## config.mk

```make
export PLATFORM = ihp-sg13g2
export DESIGN_NAME = ctrl_decode_queue
export DESIGN_NICKNAME = d
export VERILOG_FILES = /design/src/rtl/ctrl_pkg.sv /design/src/rtl/ctrl_opcode_decode.sv /design/src/rtl/ctrl_decode_queue.sv
export SDC_FILE = /design/constraint.sdc
export NUM_CORES = 1
export LEC_CHECK = 0
export BUFFER_PORTS_ARGS = -buffer_cell sg13g2_buf_2
export CAP_MARGIN = 40
export CORE_MARGIN = 24
export CORE_UTILIZATION = 55
export CTS_BUF_LIST = sg13g2_buf_8 sg13g2_buf_16
export CTS_CLUSTER_DIAMETER = 150
export DETAILED_ROUTE_END_ITERATION = 12
export PLACE_DENSITY = 0.92
export SETUP_SLACK_MARGIN = 0.2
export SLEW_MARGIN = 10
export SYNTH_ARGS = -nofsm -noshare
export SYNTH_HDL_FRONTEND = slang
export SYNTH_SLANG_ARGS = --single-unit
```

## constraint.sdc

```tcl
create_clock -name clk -period 2.3 [get_ports clk]
set_input_delay 0.345 -clock clk [delete_from_list [all_inputs] [get_ports clk]]
set_output_delay 0.345 -clock clk [all_outputs]
set_load 0.01 [all_outputs]
```

## src/rtl/ctrl_pkg.sv

```systemverilog
// Shared opcode constants, result/jump encodings and the control bundle
// produced by the opcode decoder and stored in the decode queue.
package ctrl_pkg;

  localparam logic [6:0] OP_LOAD   = 7'b0000011;
  localparam logic [6:0] OP_STORE  = 7'b0100011;
  localparam logic [6:0] OP_IALU   = 7'b0010011;
  localparam logic [6:0] OP_LUI    = 7'b0110111;
  localparam logic [6:0] OP_AUIPC  = 7'b0010111;
  localparam logic [6:0] OP_R      = 7'b0110011;
  localparam logic [6:0] OP_BRANCH = 7'b1100011;
  localparam logic [6:0] OP_JAL    = 7'b1101111;
  localparam logic [6:0] OP_JALR   = 7'b1100111;

  localparam logic [1:0] RES_ALU   = 2'b00;
  localparam logic [1:0] RES_MEM   = 2'b01;
  localparam logic [1:0] RES_PC4   = 2'b10;
  localparam logic [1:0] RES_PCIMM = 2'b11;

  localparam logic [1:0] J_NONE = 2'b00;
  localparam logic [1:0] J_JAL  = 2'b01;
  localparam logic [1:0] J_JALR = 2'b10;

  typedef struct packed {
    logic       RegWrite;
    logic [2:0] ImmSrc;
    logic       ALUSrc;
    logic       MemWrite;
    logic [1:0] ResultSrc;
    logic       Branch;
    logic [1:0] ALUOp;
    logic [1:0] J;
    logic       illegal;
  } ctrl_t;

endpackage

```

## src/rtl/ctrl_opcode_decode.sv

```systemverilog
// Combinational main decoder: opcode to control bundle. Unknown opcodes
// produce an all-zero bundle with only the illegal flag set.
module ctrl_opcode_decode
  import ctrl_pkg::*;
#(
  parameter bit SUPPORT_AUIPC = 1'b1
) (
  input  logic [6:0] op,
  output ctrl_t      ctrl
);

  always_comb begin
    ctrl = '0;
    unique case (op)
      OP_LOAD:   begin ctrl.RegWrite = 1'b1; ctrl.ALUSrc = 1'b1; ctrl.ResultSrc = RES_MEM; end
      OP_STORE:  begin ctrl.ImmSrc = 3'b001; ctrl.ALUSrc = 1'b1; ctrl.MemWrite = 1'b1; end
      OP_IALU:   begin ctrl.RegWrite = 1'b1; ctrl.ALUSrc = 1'b1; ctrl.ALUOp = 2'b10; end
      OP_LUI:    begin
        ctrl.RegWrite = 1'b1; ctrl.ImmSrc = 3'b100; ctrl.ALUSrc = 1'b1; ctrl.ALUOp = 2'b11;
      end
      OP_AUIPC:  begin
        if (SUPPORT_AUIPC) begin
          ctrl.RegWrite = 1'b1; ctrl.ImmSrc = 3'b100; ctrl.ALUSrc = 1'b1;
          ctrl.ResultSrc = RES_PCIMM;
        end else begin
          ctrl.illegal = 1'b1;
        end
      end
      OP_R:      begin ctrl.RegWrite = 1'b1; ctrl.ALUOp = 2'b10; end
      OP_BRANCH: begin ctrl.ImmSrc = 3'b010; ctrl.Branch = 1'b1; ctrl.ALUOp = 2'b01; end
      OP_JAL:    begin
        ctrl.RegWrite = 1'b1; ctrl.ImmSrc = 3'b011; ctrl.ResultSrc = RES_PC4; ctrl.J = J_JAL;
      end
      OP_JALR:   begin
        ctrl.RegWrite = 1'b1; ctrl.ALUSrc = 1'b1; ctrl.ResultSrc = RES_PC4; ctrl.J = J_JALR;
      end
      default:   ctrl.illegal = 1'b1;
    endcase
  end

endmodule

```

## src/rtl/ctrl_decode_queue.sv

```systemverilog
// Decode stage between fetch and execute: decodes each accepted instruction
// into a control bundle and queues it with its pc/funct3 in a DEPTH-entry FIFO.
module ctrl_decode_queue
  import ctrl_pkg::*;
#(
  parameter int DEPTH         = 2,
  parameter bit SUPPORT_AUIPC = 1'b1,
  parameter int PC_W          = 32
) (
  input  logic            clk,
  input  logic            rst,
  input  logic            in_valid,
  output logic            in_ready,
  input  logic [31:0]     instr,
  input  logic [PC_W-1:0] pc,
  input  logic            flush,
  output logic            out_valid,
  input  logic            out_ready,
  output logic [PC_W-1:0] out_pc,
  output logic [2:0]      out_funct3,
  output logic            RegWrite,
  output logic            MemWrite,
  output logic            ALUSrc,
  output logic            Branch,
  output logic [2:0]      ImmSrc,
  output logic [1:0]      ResultSrc,
  output logic [1:0]      ALUOp,
  output logic [1:0]      J,
  output logic            illegal,
  output logic            trap_pending,
  input  logic            trap_clr
);

  localparam int AW = (DEPTH > 1) ? $clog2(DEPTH) : 1;
  localparam logic [AW:0] DEPTH_C = (AW + 1)'(DEPTH);

  typedef struct packed {
    logic [PC_W-1:0] pc;
    logic [2:0]      funct3;
    ctrl_t           ctrl;
  } entry_t;

  entry_t        mem_q [DEPTH];
  logic [AW-1:0] wr_ptr_q, wr_ptr_d, rd_ptr_q, rd_ptr_d;
  logic [AW:0]   count_q, count_d;
  logic          trap_q, trap_d;
  ctrl_t         dec_ctrl;
  entry_t        new_entry, head;
  logic          push, pop;
  logic          unused_instr_bits;

  ctrl_opcode_decode #(.SUPPORT_AUIPC(SUPPORT_AUIPC)) u_decode (
    .op   (instr[6:0]),
    .ctrl (dec_ctrl)
  );

  assign unused_instr_bits = ^{instr[31:15], instr[11:7]};
  assign new_entry = '{pc: pc, funct3: instr[14:12], ctrl: dec_ctrl};

  assign in_ready  = !trap_q && (count_q < DEPTH_C);
  assign out_valid = (count_q != '0);
  // Flush wins over any handshake in the same cycle.
  assign push = in_valid && in_ready && !flush;
  assign pop  = out_valid && out_ready && !flush;

  always_comb begin
    wr_ptr_d = wr_ptr_q;
    rd_ptr_d = rd_ptr_q;
    count_d  = count_q;
    trap_d   = trap_q;
    if (flush) begin
      wr_ptr_d = '0;
      rd_ptr_d = '0;
      count_d  = '0;
    end else begin
      if (push) wr_ptr_d = wr_ptr_q + AW'(1);
      if (pop)  rd_ptr_d = rd_ptr_q + AW'(1);
      if (push && !pop)      count_d = count_q + (AW + 1)'(1);
      else if (pop && !push) count_d = count_q - (AW + 1)'(1);
    end
    // A trap raised by the popped entry takes priority over a clear.
    if (pop && head.ctrl.illegal) trap_d = 1'b1;
    else if (trap_clr)            trap_d = 1'b0;
  end

  always_ff @(posedge clk or posedge rst) begin
    if (rst) begin
      wr_ptr_q <= '0;
      rd_ptr_q <= '0;
      count_q  <= '0;
      trap_q   <= 1'b0;
    end else begin
      wr_ptr_q <= wr_ptr_d;
      rd_ptr_q <= rd_ptr_d;
      count_q  <= count_d;
      trap_q   <= trap_d;
    end
  end

  always_ff @(posedge clk) begin
    if (push) mem_q[wr_ptr_q] <= new_entry;
  end

  // Stale storage is never exposed: an empty queue presents all zeros.
  assign head = out_valid ? mem_q[rd_ptr_q] : '0;

  assign out_pc       = head.pc;
  assign out_funct3   = head.funct3;
  assign RegWrite     = head.ctrl.RegWrite;
  assign MemWrite     = head.ctrl.MemWrite;
  assign ALUSrc       = head.ctrl.ALUSrc;
  assign Branch       = head.ctrl.Branch;
  assign ImmSrc       = head.ctrl.ImmSrc;
  assign ResultSrc    = head.ctrl.ResultSrc;
  assign ALUOp        = head.ctrl.ALUOp;
  assign J            = head.ctrl.J;
  assign illegal      = head.ctrl.illegal;
  assign trap_pending = trap_q;

endmodule

```

## ihp-sg13g2_excerpts/config.mk

```make
# From ihp-sg13g2/config.mk (excerpt)
# A value set with ?= is a default, which the design's own settings replace.
export DONT_USE_CELLS += \
sg13g2_lgcp_1 \
sg13g2_sighold \
sg13g2_slgcp_1 \
sg13g2_dfrbp_2
export CORE_MARGIN ?= 17.5
export PLACE_DENSITY ?= 0.65
export MIN_ROUTING_LAYER    ?= Metal2
export MAX_ROUTING_LAYER    ?= Metal5
```

## ihp-sg13g2_excerpts/tech.lef

```lef
# From ihp-sg13g2/lef/sg13g2_tech.lef (excerpt)
LAYER Metal2
  TYPE ROUTING ;
  DIRECTION VERTICAL ;
  PITCH 0.48 ;
  WIDTH 0.20 ;
END Metal2
LAYER Metal3
  TYPE ROUTING ;
  DIRECTION HORIZONTAL ;
  PITCH 0.42 ;
  WIDTH 0.20 ;
END Metal3
LAYER Metal4
  TYPE ROUTING ;
  DIRECTION VERTICAL ;
  PITCH 0.48 ;
  WIDTH 0.20 ;
END Metal4
LAYER Metal5
  TYPE ROUTING ;
  DIRECTION HORIZONTAL ;
  PITCH 0.42 ;
  WIDTH 0.20 ;
END Metal5
# From ihp-sg13g2/lef/sg13g2_stdcell.lef (excerpt)
SITE CoreSite
  CLASS CORE ;
  SIZE 0.48 BY 3.78 ;
END CoreSite
```

## ihp-sg13g2_excerpts/setRC.tcl

```tcl
# From ihp-sg13g2/setRC.tcl (excerpt)
# kohm/um and pF/um, for estimates until the routed wires are extracted.
set_layer_rc -layer Metal2 -resistance 2.53519E-03 -capacitance 1.69121E-04
set_layer_rc -layer Metal3 -resistance 1.54329E-03 -capacitance 1.82832E-04
set_layer_rc -layer Metal4 -resistance 6.31424E-04 -capacitance 1.66454E-04
set_layer_rc -layer Metal5 -resistance 6.84051E-04 -capacitance 8.57431E-05
set_wire_rc -signal -resistance 2.07259E-03 -capacitance 1.73072E-04
set_wire_rc -clock -resistance 2.48603E-03 -capacitance 1.44812E-04
```

## ihp-sg13g2_excerpts/cells.lib

```liberty
/* Excerpt of the cell library that the flow read, with its values unchanged. Cells: for some kinds
   of gate, the type with the most total area after synthesis of run 1. Some cells of the worst
   setup path after layout of run 1 are included. Delay tables are given for some arcs of that path.
   Of an arc's conditions, only those that set its delay on the path are kept. Other cells,
   attributes and tables are omitted. */
/* ihp-sg13g2/lib/sg13g2_stdcell_typ_1p20V_25C.lib */
library (sg13g2_stdcell_typ_1p20V_25C) {
  delay_model : table_lookup;
  capacitive_load_unit (1,pf);
  leakage_power_unit : "1pW";
  time_unit : "1ns";
  voltage_unit : "1V";
  nom_temperature : 25;
  nom_voltage : 1.2;
  operating_conditions (sg13g2_stdcell_typ_1p20V_25C) {
    process : 1;
    temperature : 25;
    voltage : 1.2;
  }
  lu_table_template (TIMING_DELAY_7x7ds1) {
    variable_1 : input_net_transition;
    variable_2 : total_output_net_capacitance;
  }
  cell (sg13g2_a21oi_1) {
    area : 9.072;
    cell_leakage_power : 114.477;
    pin (Y) {
      direction : "output";
      function : "!((A1*A2)+B1)";
      timing () {
        related_pin : "B1";
        timing_sense : negative_unate;
        timing_type : combinational;
        when : "(A1 * !A2)";
        cell_fall (TIMING_DELAY_7x7ds1) {
          index_1 ("0.0186, 0.0966, 0.174, 0.3294, 0.6408, 1.263, 2.5074");
          index_2 ("0.001, 0.0234, 0.039, 0.0648, 0.108, 0.18, 0.3");
          values ( \
            "0.0222611, 0.0743531, 0.10908, 0.166455, 0.262454, 0.422416, 0.68893", \
            "0.0440485, 0.120523, 0.158282, 0.216673, 0.31273, 0.47274, 0.739557", \
            "0.0556424, 0.155019, 0.199287, 0.263072, 0.361697, 0.521813, 0.78804", \
            "0.0705636, 0.206756, 0.263456, 0.340963, 0.451861, 0.618426, 0.885465", \
            "0.0902977, 0.282609, 0.35997, 0.462048, 0.600134, 0.793414, 1.07854", \
            "0.11463, 0.387467, 0.498386, 0.638619, 0.826027, 1.07259, 1.41312", \
            "0.142128, 0.521548, 0.682962, 0.887897, 1.14802, 1.48885, 1.93339" \
          );
        }
      }
    }
    pin (A1) {
      direction : "input";
      capacitance : 0.00301392;
      rise_capacitance : 0.00298592;
      fall_capacitance : 0.00304192;
    }
    pin (A2) {
      direction : "input";
      capacitance : 0.00304949;
      rise_capacitance : 0.00309582;
      fall_capacitance : 0.00300316;
    }
    pin (B1) {
      direction : "input";
      capacitance : 0.00287829;
      rise_capacitance : 0.0029488;
      fall_capacitance : 0.00280779;
    }
  }
  cell (sg13g2_dfrbpq_1) {
    area : 48.9888;
    cell_leakage_power : 510.516;
    pin (Q) {
      direction : "output";
      function : "IQ";
      timing () {
        related_pin : "CLK";
        timing_sense : non_unate;
        timing_type : rising_edge;
        cell_fall (TIMING_DELAY_7x7ds1) {
          index_1 ("0.0186, 0.0966, 0.174, 0.3294, 0.6408, 1.263, 2.5074");
          index_2 ("0.001, 0.0234, 0.039, 0.0648, 0.108, 0.18, 0.3");
          values ( \
            "0.154285, 0.209118, 0.243731, 0.300859, 0.396453, 0.555453, 0.820278", \
            "0.191894, 0.246853, 0.281603, 0.338701, 0.434144, 0.593605, 0.857955", \
            "0.217177, 0.272107, 0.306819, 0.363899, 0.459339, 0.618299, 0.883161", \
            "0.253708, 0.308658, 0.343414, 0.400468, 0.495945, 0.654813, 0.919667", \
            "0.304544, 0.359502, 0.394272, 0.451322, 0.546755, 0.705678, 0.97054", \
            "0.373717, 0.428682, 0.463415, 0.520528, 0.615938, 0.774976, 1.03977", \
            "0.460282, 0.51517, 0.549932, 0.607023, 0.702482, 0.861511, 1.12629" \
          );
        }
      }
    }
    pin (CLK) {
      direction : "input";
      capacitance : 0.00276968;
      rise_capacitance : 0.00296935;
      fall_capacitance : 0.00253673;
    }
    pin (D) {
      direction : "input";
      capacitance : 0.00141962;
      rise_capacitance : 0.00140953;
      fall_capacitance : 0.00142972;
    }
    pin (RESET_B) {
      direction : "input";
      capacitance : 0.00508666;
      rise_capacitance : 0.00509659;
      fall_capacitance : 0.00507838;
    }
    ff (IQ,IQN) {
      clear : "RESET_B'";
      clocked_on : "CLK";
      next_state : "D";
    }
  }
  cell (sg13g2_mux2_1) {
    area : 18.144;
    cell_leakage_power : 246.339;
    pin (X) {
      direction : "output";
      function : "(!S*A0)+(S*A1)";
    }
    pin (A0) {
      direction : "input";
      capacitance : 0.00278055;
      rise_capacitance : 0.00282301;
      fall_capacitance : 0.00273808;
    }
    pin (A1) {
      direction : "input";
      capacitance : 0.00288461;
      rise_capacitance : 0.0029269;
      fall_capacitance : 0.00284232;
    }
    pin (S) {
      direction : "input";
      capacitance : 0.00505031;
      rise_capacitance : 0.00509659;
      fall_capacitance : 0.00500403;
    }
  }
  cell (sg13g2_nor2_2) {
    area : 10.8864;
    pin (Y) {
      direction : "output";
      function : "!(A+B)";
      timing () {
        related_pin : "A";
        timing_sense : negative_unate;
        timing_type : combinational;
        cell_rise (TIMING_DELAY_7x7ds1) {
          index_1 ("0.0186, 0.0966, 0.174, 0.3294, 0.6408, 1.263, 2.5074");
          index_2 ("0.001, 0.0234, 0.039, 0.0648, 0.108, 0.18, 0.3");
          values ( \
            "0.0393946, 0.106203, 0.15156, 0.226241, 0.351065, 0.55913, 0.905332", \
            "0.0627281, 0.136898, 0.183051, 0.258155, 0.383367, 0.591488, 0.938075", \
            "0.0745904, 0.16073, 0.209575, 0.286174, 0.411712, 0.620061, 0.966714", \
            "0.0886413, 0.198483, 0.254663, 0.338018, 0.468399, 0.678387, 1.02547", \
            "0.103554, 0.253653, 0.325128, 0.424193, 0.570256, 0.792368, 1.14477", \
            "0.12346, 0.326083, 0.422011, 0.551189, 0.728166, 0.984079, 1.36435", \
            "0.151259, 0.4223, 0.551574, 0.725507, 0.961217, 1.27751, 1.72753" \
          );
        }
      }
    }
    pin (A) {
      direction : "input";
      capacitance : 0.00580332;
      rise_capacitance : 0.0057576;
      fall_capacitance : 0.00584904;
    }
    pin (B) {
      direction : "input";
      capacitance : 0.00560432;
      rise_capacitance : 0.00575112;
      fall_capacitance : 0.00545751;
    }
  }
}
```

# Word level (Yosys, flattened, before mapping)
# Memory sizes are Yosys's and may differ from the RTL's.
# Index checks and enable logic that the tools add are counted.
[op_classes]
n_mux = 21
add_sub_neg = 4
order_cmp = 1
reduce_logical = 23
eq_ne = 9
[ops]
columns = ["operator", "n"]
rows = [
  ["$mux W49", 1],
  ["$eq A7 B6 Y1 const B", 3],
  ["$eq A7 B7 Y1 const B", 3],
  ["$eq A7 B5 Y1 const B", 2],
  ["$mux W1", 13],
  ["$pmux W2 S3", 2],
  ["$pmux W3 S4", 1],
  ["$reduce_or A9 Y1", 1],
  ["$logic_and A1 B1 Y1", 8],
  ["$reduce_bool A2 Y1", 4],
  ["$eq A7 B2 Y1 const B", 1],
  ["$reduce_or A7 Y1", 1],
  ["$mux W2", 3],
  ["$reduce_or A2 Y1", 3],
  ["$reduce_or A6 Y1", 1],
  ["$logic_not A1 Y1", 4],
  ["$pmux W2 S2", 1],
  ["$reduce_bool A3 Y1", 1],
  ["$add A1 B1 Y1 const B", 2],
  ["$add A2 B1 Y2 const B", 1],
  ["$lt A2 B2 Y1 const B", 1],
  ["$sub A2 B1 Y2 const B", 1],
]
[word_totals]
mem_count = 1
inputBits = 70
register_bits = 5
mem_bits_rw = 98
[mem_list]
columns = ["memory", "depth", "width", "read_ports", "rd_ports_with_merged_regs", "write_ports", "line_no", "source"]
rows = [
  ["mem_q", 2, 49, 1, 0, 1, "ctrl_decode_queue.sv:43", "entry_t mem_q [DEPTH];"],
]

# Longest topological paths before layout
# Gate-level depths: netlist of run 1.
[logic_depth]
word_depth = 9
depth_mapped = 7
depth_no_buf = 5

# Hierarchy
# Synthesis of run 1 repeated with hierarchy kept, for this count alone.
[unflattened]
hier_cells = 453
hier_area_um2 = 9117.2
[by_module_without_submodules]
columns = ["mod", "cells_per_inst", "area_each_um2", "seq_area_each_um2", "n_inst"]
rows = [
  ["ctrl_decode_queue", 405, 8623.8, 5045.8, 1],
  ["ctrl_opcode_decode", 48, 493.4, 0.0, 1],
]

# Least setup slack after synthesis of run 1
# OpenSTA, ideal clock, no wires.
[synth_path]
path_type = "input-to-reg"
from = "input port instr[4]"
to = "memory mem_q[0][10] in the netlist's numbering"
path_slack_ns = 1.240
path_stages = 6
t_arrival_ns = 0.932
t_required_ns = 2.172
cell_sequence = "buf_16 -> nand3b_1 -> buf_4 -> or4_1 -> and2_1 -> o21ai_1"
[synth_between]
elab_chain_cells = 3
elab_cells_between_ends = 7
classes_between = "5 x eq/ne; 1 x mux; 1 x reduce/logical"
[synth_rtl]
columns = ["element", "line_no", "source"]
rows = [
  ["from (decl)", "ctrl_decode_queue.sv:14", "input logic [31:0] instr,"],
  ["$eq A7 B6 Y1 / $eq A7 B5 Y1 (equally long branches)", "ctrl_opcode_decode.sv:14", "unique case (op)"],
  ["$reduce_or A2 Y1 (no source line)", "--", ""],
  ["$pmux W3 S4 (*)", "ctrl_opcode_decode.sv:14", ""],
  ["to (decl)", "ctrl_decode_queue.sv:43", ""],
]
# Every way passes the cells marked *; elsewhere a longest branch is shown, timed or not.

# Worst setup path after layout of run 1
[layout_path]
from = "register count_q[1]"
to = "output port out_pc[18]"
[layout_between]
elab_chain_cells = 2
[layout_rtl]
columns = ["element", "line_no", "source"]
rows = [
  ["from (decl)", "ctrl_decode_queue.sv:45", "logic [AW:0] count_q, count_d;"],
  ["from (signal assigned)", "ctrl_decode_queue.sv:95", "count_q <= count_d;"],
  ["$reduce_bool A2 Y1", "ctrl_decode_queue.sv:61", "assign out_valid = (count_q != '0);"],
  ["$mux W49", "ctrl_decode_queue.sv:105", "assign head = out_valid ? mem_q[rd_ptr_q] : '0;"],
  ["to (decl)", "ctrl_decode_queue.sv:19", "output logic [PC_W-1:0] out_pc,"],
]
# No other way between the ends.

# Cells and area after synthesis of run 1, for the excerpt's cell types
[synth_cell_usage]
columns = ["lib_cell", "n", "total_area_um2"]
rows = [
  ["dfrbpq_1", 103, 5045.8],
  ["mux2_1", 80, 1451.5],
  ["a21oi_1", 56, 508.0],
  ["nor2_2", 2, 21.8],
  ["other types (26)", 232, 2218.9],
  ["all cells", 473, 9246.0],
]

# Cell delays on the worst setup path of the routed design of run 1
# Loads are pin plus wire capacitance. Wire resistance can move a delay away from a plain table lookup.
[layout_launch]
path_type = "reg-to-output"
launch_clk_at_ns = 0.2902
[layout_arcs]
columns = ["lib_cell", "pins", "edges", "wire_delay_in_ns", "input_slew_ns", "fanout", "load_pF", "cell_delay_ns"]
rows = [
  ["dfrbpq_1", "CLK->Q", "rise->fall", 0.0000, 0.0289, 5, 0.0286, 0.2255],
  ["nor2_2", "A->Y", "fall->rise", 0.0003, 0.0934, 7, 0.0405, 0.1859],
  ["buf_1", "A->X", "rise->rise", 0.0007, 0.1805, 4, 0.0202, 0.1624],
  ["buf_1", "A->X", "rise->rise", 0.0002, 0.0914, 6, 0.0293, 0.1631],
  ["buf_1", "A->X", "rise->rise", 0.0004, 0.1253, 8, 0.0388, 0.1996],
  ["a21oi_1", "B1->Y", "rise->fall", 0.0002, 0.1635, 1, 0.0061, 0.0759],
  ["buf_2", "A->X", "fall->fall", 0.0001, 0.0616, 1, 0.0163, 0.1018],
]
[layout_path_end]
t_arrival_ns = 1.4065
t_required_ns = 1.9550
path_slack_ns = 0.5485

==> results of run 1 <==
[layout make-up]
cell class,instances,area (µm²)
flip-flops and latches,103,5050
fillers,744,4750
multi-input cells,325,3610
repair buffers,141,1210
clock buffers,17,749
tie cells,98,711
clock inverters,9,49.0
inverters,8,45.4
[stage by stage]
stage / power (mW) / util [%] / instance area [µm²]
final: 5.49 / 70.6 / 11400
after global placement: 3.87 / 65.7 / 10600
after global routing: 5.69 / 70.6 / 11400
after detailed placement: 3.93 / 65.7 / 10600
after floorplan: 3.70 / - / 9950
after CTS: 5.52 / 70.6 / 11400
[worst register-to-register path: cells and delay by family, from the launching register on]
kind                   cells  stage delay [ns]
buffers and inverters      2             0.44
multiplexers               1             0.22
AND/OR/NAND/NOR            2             0.38
flip-flops                 1             0.23
[per-layer routing]
metal / up-vias / share of wire (%) / routed length, µm / GRT usage [%]
Metal1: 2027 / - / - / -
Metal4: 0 / 2.9 / 515 / 0.216
Metal2: 1750 / 59 / 10500 / 21.7
Metal3: 78 / 39 / 6880 / 10.6
Metal5: - / 0 / 0 / 0
[Yosys cell counts, drive strengths merged]
cell and instances:
o21ai 19, nand2b 53, inv 8, tiehi 1, nand2 69, dfrbpq 103, nor3 4, a22oi 4
nor2b 7, nor2 11, xor2 3, nand3 3, buf 36, xnor2 1, nor4 3, and3 1
nand3b 3, or4 2, a21o 1, and2 4, or3 1, mux2 80, a21oi 56
[power by group]
group | switching, mW | internal (mW) | total (mW)
combinational | 0.308 | 0.396 | 0.704
clock | 0.520 | 1.05 | 1.57
sequential | 0.168 | 3.05 | 3.21
total | 0.996 | 4.49 | 5.49
[cells in the final DEF, fill, tap and decap left out, types with 3 or more instances in the layout]
cell      instances
mux2_1           80
xor2_1            3
nand2b_1         53
dfrbpq_1        103
buf_2           101
nand3_1           3
o21ai_1          19
nor2b_1           6
nand3b_1          3
a21oi_1          56
inv_1            16
nor4_1            3
tiehi            98
nor2_1            9
a22oi_1           4
buf_16           16
buf_1            40
and2_1            4
nand2_1          69
nor3_1            4
[flip-flops by register name, summed over array words and instances, names as in the netlist]
signal / count
mem_q: 98
count_q: 2
wr_ptr_q: 1
rd_ptr_q: 1
trap_pending: 1
[worst max-delay path by stage]
stage / start / endpoint / slack (ns)
final: count_q[1]$_DFFE_PP0P_ / out_pc[18] / 0.55
after global routing: rd_ptr_q$_DFFE_PP0P_ / out_pc[16] / 0.40
after global placement: in_valid / mem_q[0][21]$_DFFE_PP_ / 0.74
after detailed placement: in_valid / mem_q[0][26]$_DFFE_PP_ / 0.72
after floorplan: instr[4] / mem_q[0][10]$_DFFE_PP_ / 1.24
after CTS: count_q[1]$_DFFE_PP0P_ / out_pc[16] / 0.52
[cells by family after synthesis]
| family | Yosys count | synth area share, % |
|---|---|---|
| and+or+nand+nor | 161 | 14.7 |
| buffers and inverters | 44 | 6.34 |
| muxes | 80 | 15.7 |
| other | 1 | 0.0785 |
| xor gates and xnor gates | 4 | 0.628 |
| AOI/OAI and AO/OA | 80 | 7.97 |
| DFF | 103 | 54.6 |
==> metrics.md, run 1 <==
| Metric | Value |
|---|---|
| Outcome | `finished, violations left` |
| Violated checks | `max-fanout violations` |
| Final hold slack | `0.230 ns` |
| Top-area cell type share of the netlist area | `a little over half` |
| CTS Hold Bufs | `0` |
| Layout area overhead | `23.4%` |
| Clock latency on the worst-skew pair | `about 0.29 ns` |
| # setup viols final | `0` |
| GRT Total Usage | `7.80%` |
| Reg-to-reg slack, setup | `0.91 ns` |
| Headroom to the max-slew limit | `between 80% and 90%` |
| DRC violations left | `0` |
| Pins Over Slew Limit | `0` |
| Ratio of cells with drive above 1 in the final layout | `17.4%` |
| Slew @ Worst Pin | `slightly below 0.3 ns` |
| P_leak | `between 300 and 400 nW` |
| Num rows | `33` |
| Wire per inst | `25.5 µm` |
| Critical path required time | `1.96 ns` |
| Hold depth | `2` |
| Post_cts resized | `0` |
| FMAX | `0.571 GHz` |
| Routability cong. | `0.549` |
| Mapped Avg Cell Area | `19.5 µm²` |
| Die H | `178 µm` |
| Crit end category | `output port` |
| R2R Path End | `mem_q[0][27]$_DFFE_PP_` |
| Root Driver | `buf_8` |
| Fin nets | `764` |
| Die area | `approximately 0.032 mm²` |
| Worst Skew | `roughly 0.0028 ns` |
| Pin count of the biggest net entering global routing | `17` |
| Placed insts | `between 600 and 700` |
| Drt via density | `5.50` |
| Critical path class | `flop to output port` |
| CTS tree | `done` |
| Die X | `178 µm` |
| Core area | `0.0162 mm²` |
| Post-route setup slack | `0.548 ns` |
| Max-fanout violation count | `1` |
| Ordered list of cells on the worst path | `nor2_2 -> buf_1 -> buf_1 -> buf_1 -> a21oi_1 -> buf_2` |
| Worst-path maximum fanout | `8` |
| Tap cells | `0` |
| Clock-pin slew on the worst setup and hold paths | `roughly 0.030 ns` |
| H-Tree Depth | `4` |
| Reg2reg path depth | `5` |
| CTS buffer count | `17` |
| Cell type with the largest total area after synthesis | `dfrbpq_1` |
| DRT iter0 DRCs | `186` |
| Dpl ws | `a little over 0.7 ns` |
| RSZ-0062 raised after global routing | `false` |
| Worst hold start | `flush` |
| Final period utilization | `76.2%` |
| WHS Endpoint | `count_q[0]$_DFFE_PP0P_` |
| Pwr per Cell Area | `481 mW/mm²` |
| Post-route setup TNS | `0 ns` |
| Via count | `3855` |
| Worst Path Buf+Inv | `4` |
| Antenna diodes | `0` |
| Final min period | `1.75 ns` |
| Pre-antenna DRT Iters | `4` |
| TritonCTS Sinks | `103` |
| Post-CTS setup buffers | `0` |
| Count of cell types in the netlist | `30` |
| Initial Util | `57.2%` |
| DP HPWL | `between 10000 and 15000 µm` |
| Max stage delay cell, worst path | `dfrbpq_1` |
| CP top delay family | `buffers and inverters` |
| I/O Buffers | `99` |
| FF-to-FF Start | `count_q[1]$_DFFE_PP0P_` |
| Top cells by area, synth | `dfrbpq_1 55%, mux2_1 16%, a21oi_1 5.5%` |
| First-pass GRT wire length | `27500 µm` |
| Global route overflow | `0` |
| Antenna Nets Post-Route | `0` |
| # IOs | `122` |
| Levels on crit path | `6` |
| Most used cell, CP | `buf_1` |
| HP Class | `primary input to flop` |
| Final hold vios | `0` |
| Final Non-Filler Cells | `between 700 and 800` |
| Peak supply drop | `8970 µV` |
| Post-synthesis sequential area ratio | `54.6%` |
| Total Wirelength | `17900 µm` |
| Post-synthesis register bit count | `103` |
| Initial antenna violation count | `0` |
| Slowest Stage Delay on Critical Path | `~0.23 ns` |
| Yosys warning count | `1` |
| Worst endpoint data arrival time | `1.41 ns` |
| Vias in the first global route | `between 3000 and 4000` |
| Max Cap Viol | `0` |
| Clock buffer depth | `2` |
| Crit path launch type | `flop` |
| Synth Cell Area | `0.00925 mm²` |
| Synth Instances | `473` |
(Power assumes the default switching activity.)
==> run 2, diff against run 1 <==
Settings changed: ABC_AREA set to 1, CORE_UTILIZATION 55 to 49, PLACE_DENSITY 0.92 to 0.87.
Clock period 2.3 ns to 1.46 ns, I/O delays scaled along.
==> metrics.md, run 2 <==
| Metric | Value |
|---|---|
| Outcome | `finished, violations left (unchanged)` |
| Violated checks | `max-fanout violations (unchanged)` |
| DP HPWL | `13900 µm (was 14200 µm)` |
| Synth Instances | `595 (was 473)` |
| Final min period | `1.26 ns` |
| Top-area cell type share of the netlist area | `55.0% (was 54.6%)` |
| Peak supply drop | `13500 µV (was 8970 µV)` |
| TritonCTS Sinks | `103 (unchanged)` |
| Fin nets | `915 (was 764)` |
| Max Cap Viol | `0 (unchanged)` |
| DRC violations left | `0 (unchanged)` |
| Die H | `185 µm (was 178 µm)` |
| DRT iter0 DRCs | `241 (was 186)` |
| I/O Buffers | `99 (unchanged)` |
| Ratio of cells with drive above 1 in the final layout | `20.9% (was 17.4%)` |
| Filler cells | `907 (was 744)` |
| Main synth FF type | `dfrbpq_1 (unchanged)` |
| Clock buffer depth | `2 (unchanged)` |
| Drt via density | `5.03 (was 5.50)` |
| Die area | `0.0341 mm² (was 0.0316 mm²)` |
| Post-synthesis register bit count | `103 (unchanged)` |
| Final period utilization | `86.4%` |
| Placed insts | `816 (was 675)` |
| Internal | `8.48 mW (was 4.49 mW)` |
| Pins Over Slew Limit | `0 (unchanged)` |
| Num rows | `35 (was 33)` |
| Global route overflow | `0 (unchanged)` |
| Worst-path maximum fanout | `6 (was 8)` |
| Combinational share of power | `25.6% (was 12.8%)` |
| # setup viols final | `0 (unchanged)` |
| Synth Cell Area | `0.00917 mm² (was 0.00925 mm²)` |
| Sw Ratio | `24.2% (was 18.1%)` |
| CTS tree | `done (unchanged)` |
| Clock-pin slew on the worst setup and hold paths | `0.03 ns (about the same)` |
| Crit path launch type | `flop (unchanged)` |
| Critical path required time | `1.24 ns (was 1.96 ns)` |
| Core area | `0.0180 mm² (was 0.0162 mm²)` |
| Tap cells | `0 (unchanged)` |
| Final hold slack | `0.0665 ns (was 0.230 ns)` |
| Most common cell in the netlist | `o21ai_1 (was dfrbpq_1)` |
| Count of cell types in the netlist | `23 (was 30)` |
| Antenna diodes | `0 (unchanged)` |
| Via count | `4282 (was 3855)` |
| Mapped Avg Cell Area | `15.4 µm² (was 19.5 µm²)` |
| Post-route setup TNS | `0 ns (unchanged)` |
| Wl on Metal2 | `9820 µm (was 10500 µm)` |
| Routed Metal4 length | `387 µm (was 515 µm)` |
| Vias in the first global route | `4309 (was 3993)` |
| Cell type with the largest total area after synthesis | `dfrbpq_1 (unchanged)` |
| Top Registers | `mem_q x98, count_q x2 (unchanged)` |
| Pwr per Cell Area | `933 mW/mm² (was 481 mW/mm²)` |
| RSZ-0062 raised after global routing | `true (was false)` |
| Final Non-Filler Cells | `852 (was 701)` |
| Reg2reg path depth | `8 (was 5)` |
| Critical path class | `flop to output port (unchanged)` |
| Crit end category | `output port (unchanged)` |
| Commonest non-fill, non-tap cells in the layout | `138 x o21ai_1, 115 x inv_1, 114 x buf_2 (was 103 x dfrbpq_1, 101 x buf_2, 98 x tiehi)` |
| Clock latency on the worst-skew pair | `0.29 ns (about the same)` |
| # IOs | `122 (unchanged)` |
| Yosys warning count | `1 (unchanged)` |
| Headroom to the max-slew limit | `87.9% (was 88.3%)` |
| Seq pwr share | `52.4% (was 58.6%)` |
| Post-synthesis sequential area ratio | `55.0% (was 54.6%)` |
| Max-fanout violation count | `1 (unchanged)` |
| Most common cell after layout, fill and taps aside | `o21ai_1 (was dfrbpq_1)` |
| Total Wirelength | `17800 µm (was 17900 µm)` |
| CTS Hold Bufs | `0 (unchanged)` |
| Top cells by area, synth | `dfrbpq_1 55%, o21ai_1 14%, nand2_1 8.0% (was dfrbpq_1 55%, mux2_1 16%, a21oi_1 5.5%)` |
| Layout area overhead | `30.8% (was 23.4%)` |
| Slew @ Worst Pin | `0.304 ns (was 0.293 ns)` |
| Pin count of the biggest net entering global routing | `17 (unchanged)` |
| Psw | `2.71 mW (was 996 µW)` |
| Final hold vios | `0 (unchanged)` |
| GRT Total Usage | `6.97% (was 7.80%)` |
| Clk pwr share | `22.1% (was 28.6%)` |
| Routability cong. | `0.522 (was 0.549)` |
| Pre-antenna DRT Iters | `4 (unchanged)` |
| Most flops, register | `mem_q (unchanged)` |
| Top post-synthesis cells by count | `138 x o21ai_1, 108 x inv_1, 103 x dfrbpq_1 (was 103 x dfrbpq_1, 80 x mux2_1, 69 x nand2_1)` |
| WL Metal3 | `7550 µm (was 6880 µm)` |
| H-Tree Depth | `4 (unchanged)` |
| Root Driver | `buf_8 (unchanged)` |
| FMAX | `~0.79 GHz` |
| Die X | `185 µm (was 178 µm)` |
| HP Class | `primary input to flop (unchanged)` |
| P_leak | `460 nW (was 374 nW)` |
| Wire per inst | `20.8 µm (was 25.5 µm)` |
| Initial antenna violation count | `0 (unchanged)` |
| Antenna Nets Post-Route | `0 (unchanged)` |
| Worst endpoint data arrival time | `1.04 ns (was 1.41 ns)` |
| Max FFs per register | `98 (unchanged)` |
| Initial Util | `50.8% (was 57.2%)` |
| Worst Skew | `0.00294 ns (was 0.00276 ns)` |
| Hold depth | `2 (unchanged)` |
| First-pass GRT wire length | `27200 µm (was 27500 µm)` |
| CTS buffer count | `17 (unchanged)` |
run 2: cell types whose count changed after synthesis, moves of 4 or more:
| cell | previous run | this run |
|---|---|---|
| and2_1 | 4 | 0 |
| buf_4 | 7 | 12 |
| inv_1 | 7 | 108 |
| mux2_1 | 80 | 1 |
| nand2_1 | 69 | 101 |
| nand2b_1 | 53 | 0 |
| nand3_1 | 3 | 12 |
| nor2_2 | 2 | 6 |
| nor2b_1 | 6 | 0 |
| nor3_2 | 0 | 5 |
| o21ai_1 | 19 | 138 |
run 2: power groups by stage:
| stage | Clock [mW] | Combinational, mW | Sequential, mW |
|---|---|---|---|
| 6_report | 2.47 | 2.86 | 5.86 |
| 3_3_place_gp | 0 | 2.40 | 5.86 |
| 5_1_grt | 2.61 | 3.22 | 5.95 |
| 4_1_cts | 2.50 | 2.78 | 5.87 |
| 2_1_floorplan | 0 | 1.55 | 5.76 |
| 3_5_place_dp | 0 | 2.49 | 5.90 |
run 2: critical path, stage by stage, from the launching register on:
cell	delay [ns]
dfrbpq_2	0.20
nor2_2	0.06
inv_2	0.05
buf_8	0.10
buf_8	0.07
o21ai_1	0.06
a21oi_1	0.10
buf_2	0.12
run 2: layout make-up:
type | count | area, µm² | area share [%]
inverter | 110 | 606 | 5.05
sequential | 103 | 5050 | 42.1
multi-input combinational | 343 | 3000 | 25.1
tie | 98 | 711 | 5.93
timing repair buffer | 172 | 1820 | 15.2
clock buffer | 17 | 749 | 6.25
clock inverter | 9 | 49.0 | 0.409
run 2: timing repair:
item                                    CTS  global route
hold endpoints to repair                  0             0
gates resized for setup                  30            12
setup buffers                             4             6
endpoints found under the setup margin   51            53
pin swaps                                 2             3
run 2: path summary, 6_finish.rpt:
path / to / slack, ns / start
worst max register to register: mem_q[1][1]$_DFFE_PP_ / 0.32 / trap_pending$_DFFE_PP0P_
max in group asynchronous: trap_pending$_DFFE_PP0P_ / 1.19 / rst
worst min-delay path: rd_ptr_q$_DFFE_PP0P_ / 0.07 / flush
worst min register to register: mem_q[1][43]$_DFFE_PP_ / 0.29 / mem_q[1][43]$_DFFE_PP_
worst max-delay path: J[1] / 0.20 / count_q[1]$_DFFE_PP0P_
min in group asynchronous: rd_ptr_q$_DFFE_PP0P_ / 0.24 / rst
run 2: logic make-up (layout without fill, tap and decap cells):
group | after synthesis | in the layout | synth area share (%)
buffers and inverters | 148 | 308 | 12.3
multiplexers | 1 | 1 | 0.198
other | 1 | 98 | 0.0792
flip-flops | 103 | 103 | 55.0
AO/OA/AOI/OAI | 199 | 199 | 19.8
AND/OR/NAND/NOR | 143 | 143 | 12.5
run 2: through the flow:
step | setup slack [ns] | instance area, µm² | util, % | power, mW
2_1_floorplan | 0.517 | 9870 | - | 7.31
3_3_place_gp | 0.261 | 10800 | 60.2 | 8.25
3_5_place_dp | 0.195 | 10900 | 60.2 | 8.39
4_1_cts | 0.179 | 11900 | 65.9 | 11.2
5_1_grt | 0.130 | 12000 | 66.5 | 11.8
6_report | 0.198 | 12000 | 66.5 | 11.2
run 2: metal layers:
metal	part of all wire [%]	up-vias	GRT usage [%]
Metal5	0	-	0
Metal4	2.2	2	0
Metal3	43	78	10.7
Metal2	55	1811	18.0
Metal1	-	2391	-
==> run 3, diff against run 2 <==
Settings changed: RECOVER_POWER set to 25.
==> metrics.md, run 3 (synthesis results as in run 2) <==
| Metric | Value |
|---|---|
| Worst Skew | `0.00291 ns (was 0.00294 ns)` |
| Dpl ws | `0.195 ns (unchanged)` |
| Initial antenna violation count | `0 (unchanged)` |
| Pre-antenna DRT Iters | `5 (was 4)` |
| Max FFs per register | `98 (unchanged)` |
| TritonCTS Sinks | `103 (unchanged)` |
| Antenna Nets Post-Route | `0 (unchanged)` |
| Global route overflow | `0 (unchanged)` |
| Most common cell after layout, fill and taps aside | `o21ai_1 (unchanged)` |
| Post-route setup TNS | `0 ns (unchanged)` |
| # setup viols final | `0 (unchanged)` |
| Pins Over Slew Limit | `0 (unchanged)` |
| Filler cells | `914 (was 907)` |
| Drt via density | `5.02 (was 5.03)` |
| CTS Hold Bufs | `0 (unchanged)` |
| RSZ-0062 raised after global routing | `true (unchanged)` |
| Peak supply drop | `13600 µV (was 13500 µV)` |
| Final period utilization | `88.5% (was 86.4%)` |
| Most flops, register | `mem_q (unchanged)` |
| FF-to-FF Start | `count_q[1]$_DFFE_PP0P_ (was trap_pending$_DFFE_PP0P_)` |
| Multi-input logic area | `0.00300 mm² (about the same)` |
| CTS tree | `done (unchanged)` |
| Clock-pin slew on the worst setup and hold paths | `0.03 ns (about the same)` |
| Wire per inst | `20.8 µm (about the same)` |
| DRC violations left | `0 (unchanged)` |
| Pwr per Cell Area | `934 mW/mm² (was 933 mW/mm²)` |
| Ratio of cells with drive above 1 in the final layout | `19.6% (was 20.9%)` |
| Post-route setup slack | `0.167 ns (was 0.198 ns)` |
| Power Total | `11.2 mW (about the same)` |
| Fin nets | `915 (unchanged)` |
| Via count | `4275 (was 4282)` |
| H-Tree Depth | `4 (unchanged)` |
| DP HPWL | `13900 µm (unchanged)` |
| Slew @ Worst Pin | `0.279 ns (was 0.304 ns)` |
| Critical path class | `flop to output port (unchanged)` |
| Worst endpoint data arrival time | `1.07 ns (was 1.04 ns)` |
| CTS buffer count | `17 (unchanged)` |
| Headroom to the max-slew limit | `88.9% (was 87.9%)` |
| Vias in the first global route | `4309 (unchanged)` |
| Storage element area | `0.00505 mm² (about the same)` |
| Num rows | `35 (unchanged)` |
| Die X | `185 µm (unchanged)` |
| Reg-to-reg slack, setup | `0.22 ns (was 0.32 ns)` |
| Clock buffer depth | `2 (unchanged)` |
| Commonest non-fill, non-tap cells in the layout | `138 x o21ai_1, 117 x inv_1, 110 x buf_2 (was 138 x o21ai_1, 115 x inv_1, 114 x buf_2)` |
| Clock latency on the worst-skew pair | `0.29 ns (about the same)` |
| GRT Total Usage | `6.97% (unchanged)` |
| Violated checks | `max-fanout violations (unchanged)` |
| # IOs | `122 (unchanged)` |
| HP Class | `primary input to flop (unchanged)` |
| FMAX | `0.774 GHz (was 0.793 GHz)` |
| P_leak | `461 nW (was 460 nW)` |
| Root Driver | `buf_8 (unchanged)` |
| Final min period | `1.29 ns (was 1.26 ns)` |
| Outcome | `finished, violations left (unchanged)` |
| Antenna diodes | `0 (unchanged)` |
| Critical path origin | `count_q[1]$_DFFE_PP0P_ (unchanged)` |
| Tap cells | `0 (unchanged)` |
| Crit end category | `output port (unchanged)` |
| First-pass GRT wire length | `27200 µm (unchanged)` |
| Top Registers | `mem_q x98, count_q x2 (unchanged)` |
| Layout area overhead | `30.4% (was 30.8%)` |
| Crit path launch type | `flop (unchanged)` |
| Worst hold start | `flush (unchanged)` |
| Max Cap Viol | `0 (unchanged)` |
| Die area | `0.0341 mm² (unchanged)` |
| Core area | `0.0180 mm² (unchanged)` |
| DRT iter0 DRCs | `215 (was 241)` |
| Max-fanout violation count | `1 (unchanged)` |
| Critical path required time | `1.24 ns (about the same)` |
| Initial Util | `50.8% (unchanged)` |
| Die H | `185 µm (unchanged)` |
| Worst-path maximum fanout | `6 (unchanged)` |
| Routability cong. | `0.522 (unchanged)` |
| Pin count of the biggest net entering global routing | `17 (unchanged)` |
| Total Wirelength | `17700 µm (was 17800 µm)` |
| I/O Buffers | `99 (unchanged)` |
| Final hold vios | `0 (unchanged)` |
[run 3: cell types whose count changed in the layout (fill, tap and decap cells not counted)]
cell | previous run | this run
a21oi_1 | 54 | 55
inv_2 | 4 | 2
buf_4 | 5 | 2
buf_2 | 114 | 110
inv_1 | 115 | 117
buf_1 | 37 | 44
dfrbpq_1 | 100 | 101
a21oi_2 | 3 | 2
dfrbpq_2 | 3 | 2
[run 3: routing by layer]
layer,vias to the layer above,wire (µm),GRT usage (%)
Metal2,1782,9710,18.0
Metal3,99,7550,10.7
Metal5,-,0,0
Metal1,2394,-,-
Metal4,0,482,0
[run 3: critical path: stages (launching register included)]
cell and delay [ns]:
dfrbpq_1 0.21, nor2_2 0.07, inv_2 0.05, buf_8 0.10
buf_8 0.07, o21ai_1 0.06, a21oi_1 0.10, buf_2 0.12
[run 3: repair_timing]
item                       4_1_cts  5_1_grt
gates resized for setup         30       12
setup endpoints to repair       51       53
pin swaps                        2        3
gates cloned                     0        0
setup buffers                    4        6
[run 3: cell type report]
type,count,share of cell area [%]
timing repair buffer,172,15.0
tie,98,5.95
clock buffer,17,6.27
sequential,103,42.3
multi-input combinational,343,25.1
inverter,110,5.04
clock inverter,9,0.410
[run 3: path summary, 6_finish.rpt]
path | to | depth (start not counted)
min | rd_ptr_q$_DFFE_PP0P_ | 2
min in group asynchronous | rd_ptr_q$_DFFE_PP0P_ | 2
max | J[1] | 7
max in group asynchronous | trap_pending$_DFFE_PP0P_ | 2
min reg2reg | mem_q[1][43]$_DFFE_PP_ | 2
max reg2reg | mem_q[1][1]$_DFFE_PP_ | 8
[run 3: report_power, final]
group	internal [mW]	total, mW	switching (mW)
Clock	1.66	2.47	0.811
Combinational	1.34	2.84	1.50
Sequential	5.47	5.86	0.391
Total	8.46	11.2	2.70
[run 3: metrics by stage]
stage | instance area (µm²) | cells | hold slack [ns] | util, %
floorplan | 9870 | 692 | 0.267 | -
global placement | 10800 | 815 | 0.277 | 60.2
detailed placement | 10900 | 816 | 0.282 | 60.2
CTS | 11900 | 846 | 0.0474 | 65.9
global route | 11900 | 852 | 0.0535 | 66.3
finish | 11900 | 852 | 0.0654 | 66.3
